## src/rtl/fcvt_int_to_float.sv

```systemverilog
// fcvt_int_to_float: multicycle int32/uint32 -> IEEE-754 binary32 converter.
// Normalizes one bit per cycle, then rounds to nearest-even in a single step.
module fcvt_int_to_float (
  input  logic        clk,
  input  logic        rst_n,
  input  logic        start,
  input  logic        is_signed,
  input  logic [31:0] int_in,
  output logic [31:0] float_out,
  output logic        inexact,
  output logic        busy,
  output logic        done
);

  typedef enum logic [2:0] {IDLE, LOAD, NORM, ROUND, DONE} state_t;

  state_t      state;
  logic        sgn_req;   // captured is_signed
  logic        sign;
  logic [31:0] mag;       // holds the raw operand in LOAD, magnitude afterwards
  logic [7:0]  exp;

  logic        ld_sign;
  logic [31:0] ld_mag;
  logic [23:0] m;
  logic        g, s, rnd_up;
  logic [24:0] m_inc;
  logic [22:0] frac;
  logic [7:0]  exp_r;

  // Sign/magnitude split of the captured operand; 0x80000000 negates to itself
  always_comb begin
    ld_sign = sgn_req & mag[31];
    ld_mag  = ld_sign ? (~mag + 32'd1) : mag;
  end

  // Round to nearest-even on the normalized magnitude; carry bumps the exponent
  always_comb begin
    m      = {1'b1, mag[30:8]};
    g      = mag[7];
    s      = |mag[6:0];
    rnd_up = g & (s | m[0]);
    m_inc  = {1'b0, m} + 25'(rnd_up);
    frac   = m_inc[24] ? 23'd0 : m_inc[22:0];
    exp_r  = exp + {7'd0, m_inc[24]};
  end

  // Control FSM with registered outputs
  always_ff @(posedge clk or negedge rst_n) begin
    if (!rst_n) begin
      state     <= IDLE;
      sgn_req   <= 1'b0;
      sign      <= 1'b0;
      mag       <= 32'd0;
      exp       <= 8'd0;
      float_out <= 32'd0;
      inexact   <= 1'b0;
      busy      <= 1'b0;
      done      <= 1'b0;
    end else begin
      case (state)
        IDLE: begin
          if (start) begin
            mag     <= int_in;
            sgn_req <= is_signed;
            busy    <= 1'b1;
            state   <= LOAD;
          end
        end
        LOAD: begin
          sign <= ld_sign;
          mag  <= ld_mag;
          exp  <= 8'd158;
          if (ld_mag == 32'd0) begin
            // zero converts to +0 regardless of signedness
            float_out <= 32'd0;
            inexact   <= 1'b0;
            done      <= 1'b1;
            state     <= DONE;
          end else begin
            state <= NORM;
          end
        end
        NORM: begin
          if (mag[31]) begin
            state <= ROUND;
          end else begin
            mag <= mag << 1;
            exp <= exp - 8'd1;
          end
        end
        ROUND: begin
          float_out <= {sign, exp_r, frac};
          inexact   <= g | s;
          done      <= 1'b1;
          state     <= DONE;
        end
        DONE: begin
          done  <= 1'b0;
          busy  <= 1'b0;
          state <= IDLE;
        end
        default: begin
          done  <= 1'b0;
          busy  <= 1'b0;
          state <= IDLE;
        end
      endcase
    end
  end

endmodule
```

## config.mk

```make
export PLATFORM = asap7
export DESIGN_NAME = fcvt_int_to_float
export DESIGN_NICKNAME = d
export VERILOG_FILES = /design/src/rtl/fcvt_int_to_float.sv
export SDC_FILE = /design/constraint.sdc
export NUM_CORES = 1
export LEC_CHECK = 0
export BUFFER_PORTS_ARGS = -buffer_cell BUFx2_ASAP7_75t_R
export CAP_MARGIN = 20
export CELL_PAD_IN_SITES_DETAIL_PLACEMENT = 0
export CELL_PAD_IN_SITES_GLOBAL_PLACEMENT = 1
export CORE_MARGIN = 2
export CORE_UTILIZATION = 43
export CORNER = BC
export CTS_CLUSTER_DIAMETER = 15
export DETAILED_ROUTE_END_ITERATION = 16
export PLACE_DENSITY = 0.84
export SYNTH_ARGS = -nofsm -noshare
export SYNTH_HDL_FRONTEND = slang
export SYNTH_SLANG_ARGS = --single-unit
export TNS_END_PERCENT = 5
```

## constraint.sdc

```tcl
# times in ps, capacitances in fF
create_clock -name clk -period 275 [get_ports clk]
set_input_delay 41.25 -clock clk [delete_from_list [all_inputs] [get_ports clk]]
set_output_delay 41.25 -clock clk [all_outputs]
set_load 2 [all_outputs]
```

==> results of run 1 <==
-- worst reg2reg max path: stages (launching register included) --
cell and delay (ps):
DFFASRHQNx1 46, BUFx3 16, BUFx3 13, AND4x1 27, AND4x1 23, AO21x1 17, XNOR2x2 27, OR5x1 35
OA33x2 33, BUFx6f 19, AO32x1 28
-- layout by cell type, fill, tap and decap left out, drive strengths merged, types with 12 or more instances in the layout --
cell       instances
INV               84
AND4              22
OR3               19
AO221             17
OR4               12
OA21              41
DFFASRHQN         80
AND2              17
TIEHI             80
AND3              45
NAND2             32
AO32              34
BUF              194
XNOR2             16
OAI21             19
AND5              12
AO21              56
-- metal layers --
layer	vias to the layer above	track usage (%)	routed length [um]
M6	0	0	0
M2	3924	19.1	807
M7	-	0	0
M1	2623	-	-
M5	0	1.97	69
M4	65	2.23	245
M3	556	16.6	1070
-- path summary, 6_finish.rpt --
path | from | cells past startpoint | to
worst min-delay path | rst_n | 1 | float_out[14]$_DFFE_PN0P_
min in group clk | is_signed | 2 | sgn_req$_DFFE_PN0P_
worst max-delay path | mag[10]$_DFFE_PN0P_ | 10 | float_out[11]$_DFFE_PN0P_
worst max register to register | mag[10]$_DFFE_PN0P_ | 10 | float_out[11]$_DFFE_PN0P_
max in group asynchronous | rst_n | 2 | mag[31]$_DFFE_PN0P_
worst min register to register | done$_DFFE_PN0P_ | 1 | done$_DFFE_PN0P_
-- stage by stage --
stage	power [mW]	instance area, um^2
floorplan	2.60	85.5
global placement	3.16	98.7
detailed placement	3.19	98.7
CTS	3.48	101
global route	3.61	101
finish	3.50	101
-- area by class of cell --
type                    count  area share (%)
multi-input cells         405            43.5
clock inverters             6           0.533
repair buffers            184            15.3
tie cells                  80            3.46
flip-flops and latches     80            30.0
clock buffers              10           0.980
inverters                  78            3.37
well taps                 100            2.88
-- cell families (layout without fill, tap and decap cells) --
logic type             Yosys count  count (layout)  synth area share, %
AND/OR/NAND/NOR                181             181                 20.8
buffers and inverters          138             278                 9.58
flip-flops                      80              80                 37.0
XOR/XNOR                        22              22                 4.30
other                            1              80               0.0533
AO/OA/AOI/OAI                  202             202                 28.3
-- repair_timing --
action	CTS	global route
setup buffers	8	0
resized for setup	6	2
endpoints found under the setup margin	35	35
pin swaps	13	13
-- state kept, by name, indices dropped and copies added, names as in the netlist --
signal / cells
busy: 1
done: 1
exp: 8
float_out: 32
inexact: 1
mag: 32
sgn_req: 1
sign: 1
state: 3
-- power groups by stage --
stage                     Combinational [mW]  Clock (mW)  Sequential, mW
after floorplan                         1.79           0           0.813
after global placement                  2.31           0           0.851
after detailed placement                2.33           0           0.854
after CTS                               2.37       0.270           0.840
after global routing                    2.48       0.283           0.852
final                                   2.39       0.269           0.842
==> flow_metrics.env, run 1 <==
export IMPL_cts_clk_slew_worst_paths_ps=20
export IMPL_hold_class="in2async"
export IMPL_status="complete, but fails checks"
export IMPL_die_area_um2=317
export IMPL_fin_cells=943
export IMPL_core_area_um2=185
export IMPL_synth_seq_area_share_pct=37.0
export IMPL_firstDrtPassIters=4
export IMPL_maxCapViolCount=0
export IMPL_gp_congestion=0.619
export IMPL_vias=7168
export IMPL_p_sw_share_pct=43.4
export IMPL_p_clk_share_pct=7.7
export IMPL_worstMarginPinSlew_ps=115
export IMPL_grt_max_degree=39
export IMPL_vias_per_cell=7.60
export IMPL_ant_nets=0
export IMPL_ys_types=34
export IMPL_synth_largest_area_cell="DFFASRHQNx1"
export IMPL_clk_path_buf_depth=2
export IMPL_drv_slew=0
export IMPL_p_sw_mw=1.52
export IMPL_fin_ws_ps=-14.5
export IMPL_post_drt_wl_per_cell_um=2.32
export IMPL_clkSinkCount=80
export IMPL_ys_warn_count=1
export IMPL_async_flop_share_pct=100
export IMPL_yosysMostFrequentCell="DFFASRHQNx1"
export IMPL_finalSetupTns_ps=-366
export IMPL_period_minus_slack_ps=290
export IMPL_fp_row_count=50
export IMPL_p_leak_nw=53.3
export IMPL_synth_area_um2=82.0
export IMPL_antenna_cells=0
export IMPL_fin_crit_sh_pct=105
export IMPL_globalRouteOverflowTotal=0
export IMPL_fin_nets=874
export IMPL_skew_ps=3.58
export IMPL_die_w_um=17.8
export IMPL_crit_family="simple AND/OR/NAND/NOR gates"
export IMPL_grt_pass1_wl_um=3410
export IMPL_critPathSlowestCell="DFFASRHQNx1"
export IMPL_drcViolationCount=0
export IMPL_drt_iter0_markers=274
export IMPL_die_h_um=17.8
export IMPL_startpoint_type="flop"
export IMPL_irDropWorstVdd_mv=8.97
export IMPL_clk_latency_ps=50
export IMPL_max_freq_ghz=3.45
export IMPL_power_density_nw_per_um2=34600
export IMPL_cp_required_ps=320
export IMPL_rsz0062_at_grt="yes"
export IMPL_start_util_pct=44.3
export IMPL_ys_ff_latch=80
export IMPL_cts_tree="done"
export IMPL_setup_worst_path_end_class="flop"
export IMPL_dp_cells=919
export IMPL_critical_path_class="reg2reg"
export IMPL_power_share_sequential_pct=24.1
export IMPL_crit_arrival_ps=334
export IMPL_area_growth_pct=23.4
export IMPL_ctsRootBufferMaster="BUFx4"
export IMPL_yosysTopAreaCellShare_pct=37.0
export IMPL_synthCells=624
export IMPL_syn_avg_cell_area_um2=0.131
export IMPL_grt_pass1_vias=6408
export IMPL_ff2ff_setup_slack_ps=-15
export IMPL_track_usage_pct=8.23
export IMPL_report_final_hold_viol_count=0
export IMPL_drive_gt1_share_pct=36.8
export IMPL_io_buffers=70
export IMPL_h_tree_depth=3
export IMPL_multi_input_area_um2=44.1
export IMPL_yosys_top_cells_count="80 x DFFASRHQNx1, 78 x INVx1, 57 x BUFx2"
export IMPL_p_int_mw=1.98
export IMPL_crit_fanout=17
export IMPL_cpPeakStageDelay_ps=46
export IMPL_p_comb_share_pct=68.2
export IMPL_pre_cts_ws_ps=-16.7
export IMPL_wl_um=2190
export IMPL_final_util_pct=54.7
export IMPL_hold_buffers=0
export IMPL_pin_count=71
export IMPL_seq_area_um2=30.3
export IMPL_violations="setup timing"
export IMPL_ys_top_cells_by_area="DFFASRHQNx1 37%, AO21x1 6.0%, OA21x2 5.1%"
export IMPL_synthFlopType="DFFASRHQNx1"
export IMPL_relSlewSlack_pct=64.2
export IMPL_critPathBufInv=3
export IMPL_crit_chain="BUFx3 -> BUFx3 -> AND4x1 -> AND4x1 -> AO21x1 -> XNOR2x2 -> OR5x1 -> OA33x2 -> BUFx6f -> AO32x1"
export IMPL_fillers=975
export IMPL_hold_ws_ps=0.915
export IMPL_cts_buffers=9
export IMPL_finalSetupViolations=35
export IMPL_hpwl_um=1680
Power figures use the tool's default switching activity.
==> run 2: changes to the inputs <==
--- a/config.mk
+++ b/config.mk
@@ -15,6 +15,7 @@
 export CTS_CLUSTER_DIAMETER = 15
 export DETAILED_ROUTE_END_ITERATION = 16
 export PLACE_DENSITY = 0.84
+export RECOVER_POWER = 100
 export SYNTH_ARGS = -nofsm -noshare
 export SYNTH_HDL_FRONTEND = slang
 export SYNTH_SLANG_ARGS = --single-unit
==> run 2 against run 1 <==
  * The run still ends with setup timing unresolved
  * Sequential power barely moved
  * Core utilization shrank 0.095 points
  * Sequential cell count stayed put
  * Sequential share of layout area grew 0.052 points
  * Hold slack worse by 0.62 ps
  * Non-clock buffer count unchanged
  * Routed wire length about the same
  * Setup slack improved by 1.2 ps
  * First-iteration DRC count rose by 2.9%
  * Count of clock-buffer cells in the layout unchanged
  * Global-route usage stayed put
  * Design area decreased by 0.17%
==> flow_metrics.env, run 2 (synthesis gave the netlist of run 1 again) <==
export IMPL_status="complete, but fails checks"
export IMPL_violations="setup timing"
export IMPL_grt_max_degree=39
export IMPL_worstMarginPinSlew_ps=135
export IMPL_crit_chain="BUFx3 -> BUFx3 -> AND4x1 -> BUFx3 -> AND4x2 -> AND4x1 -> NOR2x1 -> AO211x2 -> OA33x2 -> BUFx6f -> AO32x1"
export IMPL_final_util_pct=54.6
export IMPL_fin_crit_sh_pct=105
export IMPL_io_buffers=70
export IMPL_clkSinkCount=80
export IMPL_cpMostUsedCell="BUFx3"
export IMPL_post_drt_wl_per_cell_um=2.32
export IMPL_clk_latency_ps=50
export IMPL_power_density_nw_per_um2=34600
export IMPL_p_leak_nw=53.1
export IMPL_die_w_um=17.8
export IMPL_track_usage_pct=8.23
export IMPL_cpPeakStageDelay_ps=46
export IMPL_period_minus_slack_ps=288
export IMPL_layout_common_cells="100 x BUFx3, 80 x DFFASRHQNx1, 80 x TIEHIx1, 79 x BUFx2, 78 x INVx1"
export IMPL_dp_cells=919
export IMPL_crit_arrival_ps=333
export IMPL_fin_cells=943
export IMPL_vias_per_cell=7.64
export IMPL_irDropWorstVdd_mv=8.83
export IMPL_h_tree_depth=3
export IMPL_rsz0062_at_grt="yes"
export IMPL_hold_class="in2async"
export IMPL_crit_fanout=17
export IMPL_cts_clk_slew_worst_paths_ps=19
export IMPL_relSlewSlack_pct=57.7
export IMPL_report_final_hold_viol_count=0
export IMPL_antenna_cells=0
export IMPL_finalSetupViolations=35
export IMPL_critPathSlowestCell="DFFASRHQNx1"
export IMPL_drive_gt1_share_pct=36.8
export IMPL_gp_congestion=0.619
export IMPL_max_freq_ghz=3.47
export IMPL_drv_slew=0
export IMPL_area_growth_pct=23.2
export IMPL_grt_pass1_vias=6408
export IMPL_die_h_um=17.8
export IMPL_firstDrtPassIters=4
export IMPL_hpwl_um=1680
export IMPL_vias=7202
export IMPL_cts_tree="done"
export IMPL_fin_ws_ps=-13.3
export IMPL_fp_row_count=50
export IMPL_hold_buffers=0
export IMPL_layout_commonest_cell="BUFx3"
export IMPL_core_area_um2=185
export IMPL_critical_path_class="reg2reg"
export IMPL_cp_required_ps=320
export IMPL_pin_count=71
export IMPL_setup_worst_path_end_class="flop"
export IMPL_globalRouteOverflowTotal=0
export IMPL_ant_nets=0
export IMPL_wl_um=2190
export IMPL_drcViolationCount=0
export IMPL_die_area_um2=317
export IMPL_hold_ws_ps=0.296
export IMPL_maxCapViolCount=0
export IMPL_grt_pass1_wl_um=3410
export IMPL_start_util_pct=44.3
export IMPL_clk_path_buf_depth=2
export IMPL_top_regs="float_out x32, mag x32, exp x8"
export IMPL_startpoint_type="flop"
export IMPL_ctsRootBufferMaster="BUFx4"
export IMPL_cts_buffers=9
export IMPL_drt_iter0_markers=282
export IMPL_rr_worst_depth=11
export IMPL_fin_nets=874
export IMPL_skew_ps=3.59
## run 2: changes by cell type in the layout (fill, tap and decap cells not counted)
cell	previous run	this run
BUFx2	71	79
BUFx6f	6	5
BUFx3	107	100
## run 2: power breakdown
group	switching (mW)	total, mW	internal (mW)
registers	0.142	0.841	0.700
logic	1.20	2.38	1.18
clock network	0.170	0.268	0.0978
total	1.51	3.49	1.98
## run 2: critical path, delay by kind of cell, from the launching register on
family	cells	cell delay [ps]
AND/OR/NAND/NOR	4	94
AO/OA/AOI/OAI	3	73
buffers and inverters	4	65
flip-flops	1	46
## run 2: cell type report
class / count / area, um^2
Multi-Input combinational cell: 405 / 44.1
Tie cell: 80 / 3.50
Inverter: 78 / 3.41
Sequential cell: 80 / 30.3
Clock buffer: 10 / 0.991
Fill cell: 981 / 84.1
Clock inverter: 6 / 0.539
Tap cell: 100 / 2.92
Timing Repair Buffer: 184 / 15.3
## run 2: metal layers
metal,up-vias,routed length (um),GRT usage (%)
M1,2623,-,-
M2,3945,811,19.1
M3,579,1070,16.6
M4,55,247,2.23
M5,0,61,1.97
M6,0,0,0
M7,-,0,0
## run 2: final timing paths
| kind | slack [ps] | to | startpoint |
|---|---|---|---|
| worst max-delay path | -13 | float_out[11]$_DFFE_PN0P_ | mag[10]$_DFFE_PN0P_ |
| worst min-delay path | 0.3 | float_out[14]$_DFFE_PN0P_ | rst_n |
| worst max register to register | -13 | float_out[11]$_DFFE_PN0P_ | mag[10]$_DFFE_PN0P_ |
| worst min register to register | 40 | done$_DFFE_PN0P_ | done$_DFFE_PN0P_ |
| max in group asynchronous | 180 | mag[2]$_DFFE_PN0P_ | rst_n |
| min in group clk | 3 | sgn_req$_DFFE_PN0P_ | is_signed |
## run 2: timing repair
item,4_1_cts,5_1_grt
pin swaps,13,13
setup buffers,8,0
endpoints found under the setup margin,35,35
gates resized for setup,6,2
endpoints found under the hold margin,0,0
## run 2: through the flow
step | worst slack [ps] | TNS (ps) | area [um^2] | power (mW)
floorplan | -27.8 | -698 | 85.5 | 2.60
global placement | -13.2 | -307 | 98.7 | 3.16
detailed placement | -16.7 | -421 | 98.7 | 3.19
CTS | -11.8 | -182 | 101 | 3.48
global route | -17.5 | -483 | 101 | 3.61
finish | -13.3 | -330 | 101 | 3.49
==> run 3: changes to the inputs <==
--- a/config.mk
+++ b/config.mk
@@ -15,8 +15,8 @@
 export CTS_CLUSTER_DIAMETER = 15
 export DETAILED_ROUTE_END_ITERATION = 16
 export PLACE_DENSITY = 0.84
-export RECOVER_POWER = 100
+export SLEW_MARGIN = 20
 export SYNTH_ARGS = -nofsm -noshare
 export SYNTH_HDL_FRONTEND = slang
 export SYNTH_SLANG_ARGS = --single-unit
-export TNS_END_PERCENT = 5
+export TNS_END_PERCENT = 20
==> run 3 against run 2 <==
  * Global-route usage decreased by 0.16 points
  * Count of clock-buffer cells in the layout increased by 2
  * Die area unchanged
  * The flow still finishes with violations (setup timing)
  * Highest routed layer unchanged
  * Hold slack got worse by 0.079 ps
==> flow_metrics.env, run 3 (synthesis gave the netlist of run 1 again) <==
export IMPL_layout_common_cells="98 x BUFx3, 80 x DFFASRHQNx1, 80 x TIEHIx1, 78 x INVx1, 72 x BUFx2"
export IMPL_cts_tree="done"
export IMPL_max_freq_ghz=3.40
export IMPL_period_minus_slack_ps=294
export IMPL_drv_slew=0
export IMPL_violations="setup timing"
export IMPL_crit_arrival_ps=340
export IMPL_worstMarginPinSlew_ps=104
export IMPL_irDropWorstVdd_mv=7.72
export IMPL_wl_um=2150
export IMPL_setup_worst_path_end_class="flop"
export IMPL_rsz0062_at_grt="yes"
export IMPL_hpwl_um=1660
export IMPL_track_usage_pct=8.07
export IMPL_io_buffers=70
export IMPL_placed_area_um2=99.0
export IMPL_h_tree_depth=3
export IMPL_m3_length_um=1030
export IMPL_fin_crit_sh_pct=107
export IMPL_ant_nets=0
export IMPL_status="complete, but fails checks"
export IMPL_final_util_pct=54.4
export IMPL_finalSetupViolations=35
export IMPL_hold_class="in2async"
export IMPL_grt_pass1_vias=6445
export IMPL_finalInstanceArea_um2=101
export IMPL_grt_pass1_wl_um=3340
export IMPL_start_util_pct=44.3
export IMPL_maxCapViolCount=0
export IMPL_gp_congestion=0.613
export IMPL_cts_buffers=9
export IMPL_top_regs="float_out x32, mag x32, exp x8"
export IMPL_post_drt_wl_per_cell_um=2.30
export IMPL_drive_gt1_share_pct=35.9
export IMPL_vias=7095
export IMPL_m4_length_um=252
export IMPL_power_density_nw_per_um2=34600
export IMPL_wl_m2_um=794
export IMPL_die_area_um2=317
export IMPL_crit_fanout=20
export IMPL_cp_required_ps=321
export IMPL_vias_per_cell=7.58
export IMPL_finalSetupTns_ps=-526
export IMPL_fin_cells=936
export IMPL_cts_clk_slew_worst_paths_ps=19
export IMPL_clk_path_buf_depth=2
export IMPL_dp_cells=919
export IMPL_grt_max_degree=37
export IMPL_drt_iter0_markers=213
export IMPL_clk_latency_ps=50
export IMPL_fp_row_count=50
export IMPL_area_growth_pct=22.8
export IMPL_clkSinkCount=80
export IMPL_ctsRootBufferMaster="BUFx4"
export IMPL_fin_ws_ps=-19.3
export IMPL_die_h_um=17.8
export IMPL_relSlewSlack_pct=67.4
export IMPL_critical_path_class="reg2reg"
export IMPL_antenna_cells=0
export IMPL_pin_count=71
export IMPL_startpoint_type="flop"
export IMPL_globalRouteOverflowTotal=0
export IMPL_layout_commonest_cell="BUFx3"
export IMPL_die_w_um=17.8
export IMPL_skew_ps=3.37
export IMPL_fillers=1014
export IMPL_drcViolationCount=0
export IMPL_firstDrtPassIters=4
export IMPL_core_area_um2=185
export IMPL_fin_nets=867
export IMPL_report_final_hold_viol_count=0
export IMPL_p_leak_nw=52.7
## run 3: per-stage QoR
| stage | hold WS [ps] | setup slack (ps) | total power [mW] |
|---|---|---|---|
| 2_1_floorplan | 24.3 | -27.8 | 2.61 |
| 3_3_place_gp | 40.7 | -16.2 | 3.18 |
| 3_5_place_dp | 40.4 | -19.2 | 3.20 |
| 4_1_cts | 2.58 | -14.1 | 3.48 |
| 5_1_grt | 0.795 | -22.8 | 3.61 |
| 6_report | 0.217 | -19.3 | 3.49 |
## run 3: what timing repair did
item,CTS,global route
pin swaps,11,4
setup buffers,1,0
endpoints found under the hold margin,0,0
setup endpoints to repair,35,35
hold buffers,0,0
resized for setup,3,0
## run 3: final timing paths
path                                     from                         to  slack (ps)  cells after the start
min in group clk                    int_in[0]         mag[0]$_DFFE_PN0P_           4                      2
min                                     rst_n  float_out[12]$_DFFE_PN0P_         0.2                      1
max                        mag[7]$_DFFE_PN0P_  float_out[26]$_DFFE_PN0P_         -19                      9
min reg2reg                  done$_DFFE_PN0P_           done$_DFFE_PN0P_          42                      1
max reg2reg                mag[7]$_DFFE_PN0P_  float_out[26]$_DFFE_PN0P_         -19                      9
max in group asynchronous               rst_n        mag[31]$_DFFE_PN0P_         201                      2
## run 3: metal layers
layer,part of all wire [%],global-route usage (%),up-vias
M1,-,-,2609
M2,37,18.5,3874
M3,48,16.2,551
M4,12,2.23,61
M5,3.2,2.25,0
M6,0,0,0
M7,0,0,-
## run 3: where the power goes
part / internal [mW] / total [mW] / leakage, nW / switching (mW)
registers: 0.700 / 0.854 / 9.13 / 0.153
logic: 1.18 / 2.35 / 42.3 / 1.18
clock network: 0.120 / 0.280 / 1.24 / 0.160
## run 3: worst max-delay path, cell delays in order, from the launching register on
cell and delay [ps]:
DFFASRHQNx1 55, BUFx3 19, AND4x2 31, AND4x1 23, AO21x1 16, XNOR2x2 26
OR5x1 34, OA33x2 34, BUFx6f 20, AO32x1 25
## run 3: cell type report
type | count | area [um^2] | area share (%)
Tap cell | 100 | 2.92 | 2.89
Timing Repair Buffer | 177 | 15.0 | 14.8
Tie cell | 80 | 3.50 | 3.47
Sequential cell | 80 | 30.3 | 30.1
Inverter | 78 | 3.41 | 3.39
Multi-Input combinational cell | 405 | 44.0 | 43.7
Clock inverter | 4 | 0.335 | 0.333
Clock buffer | 12 | 1.30 | 1.29
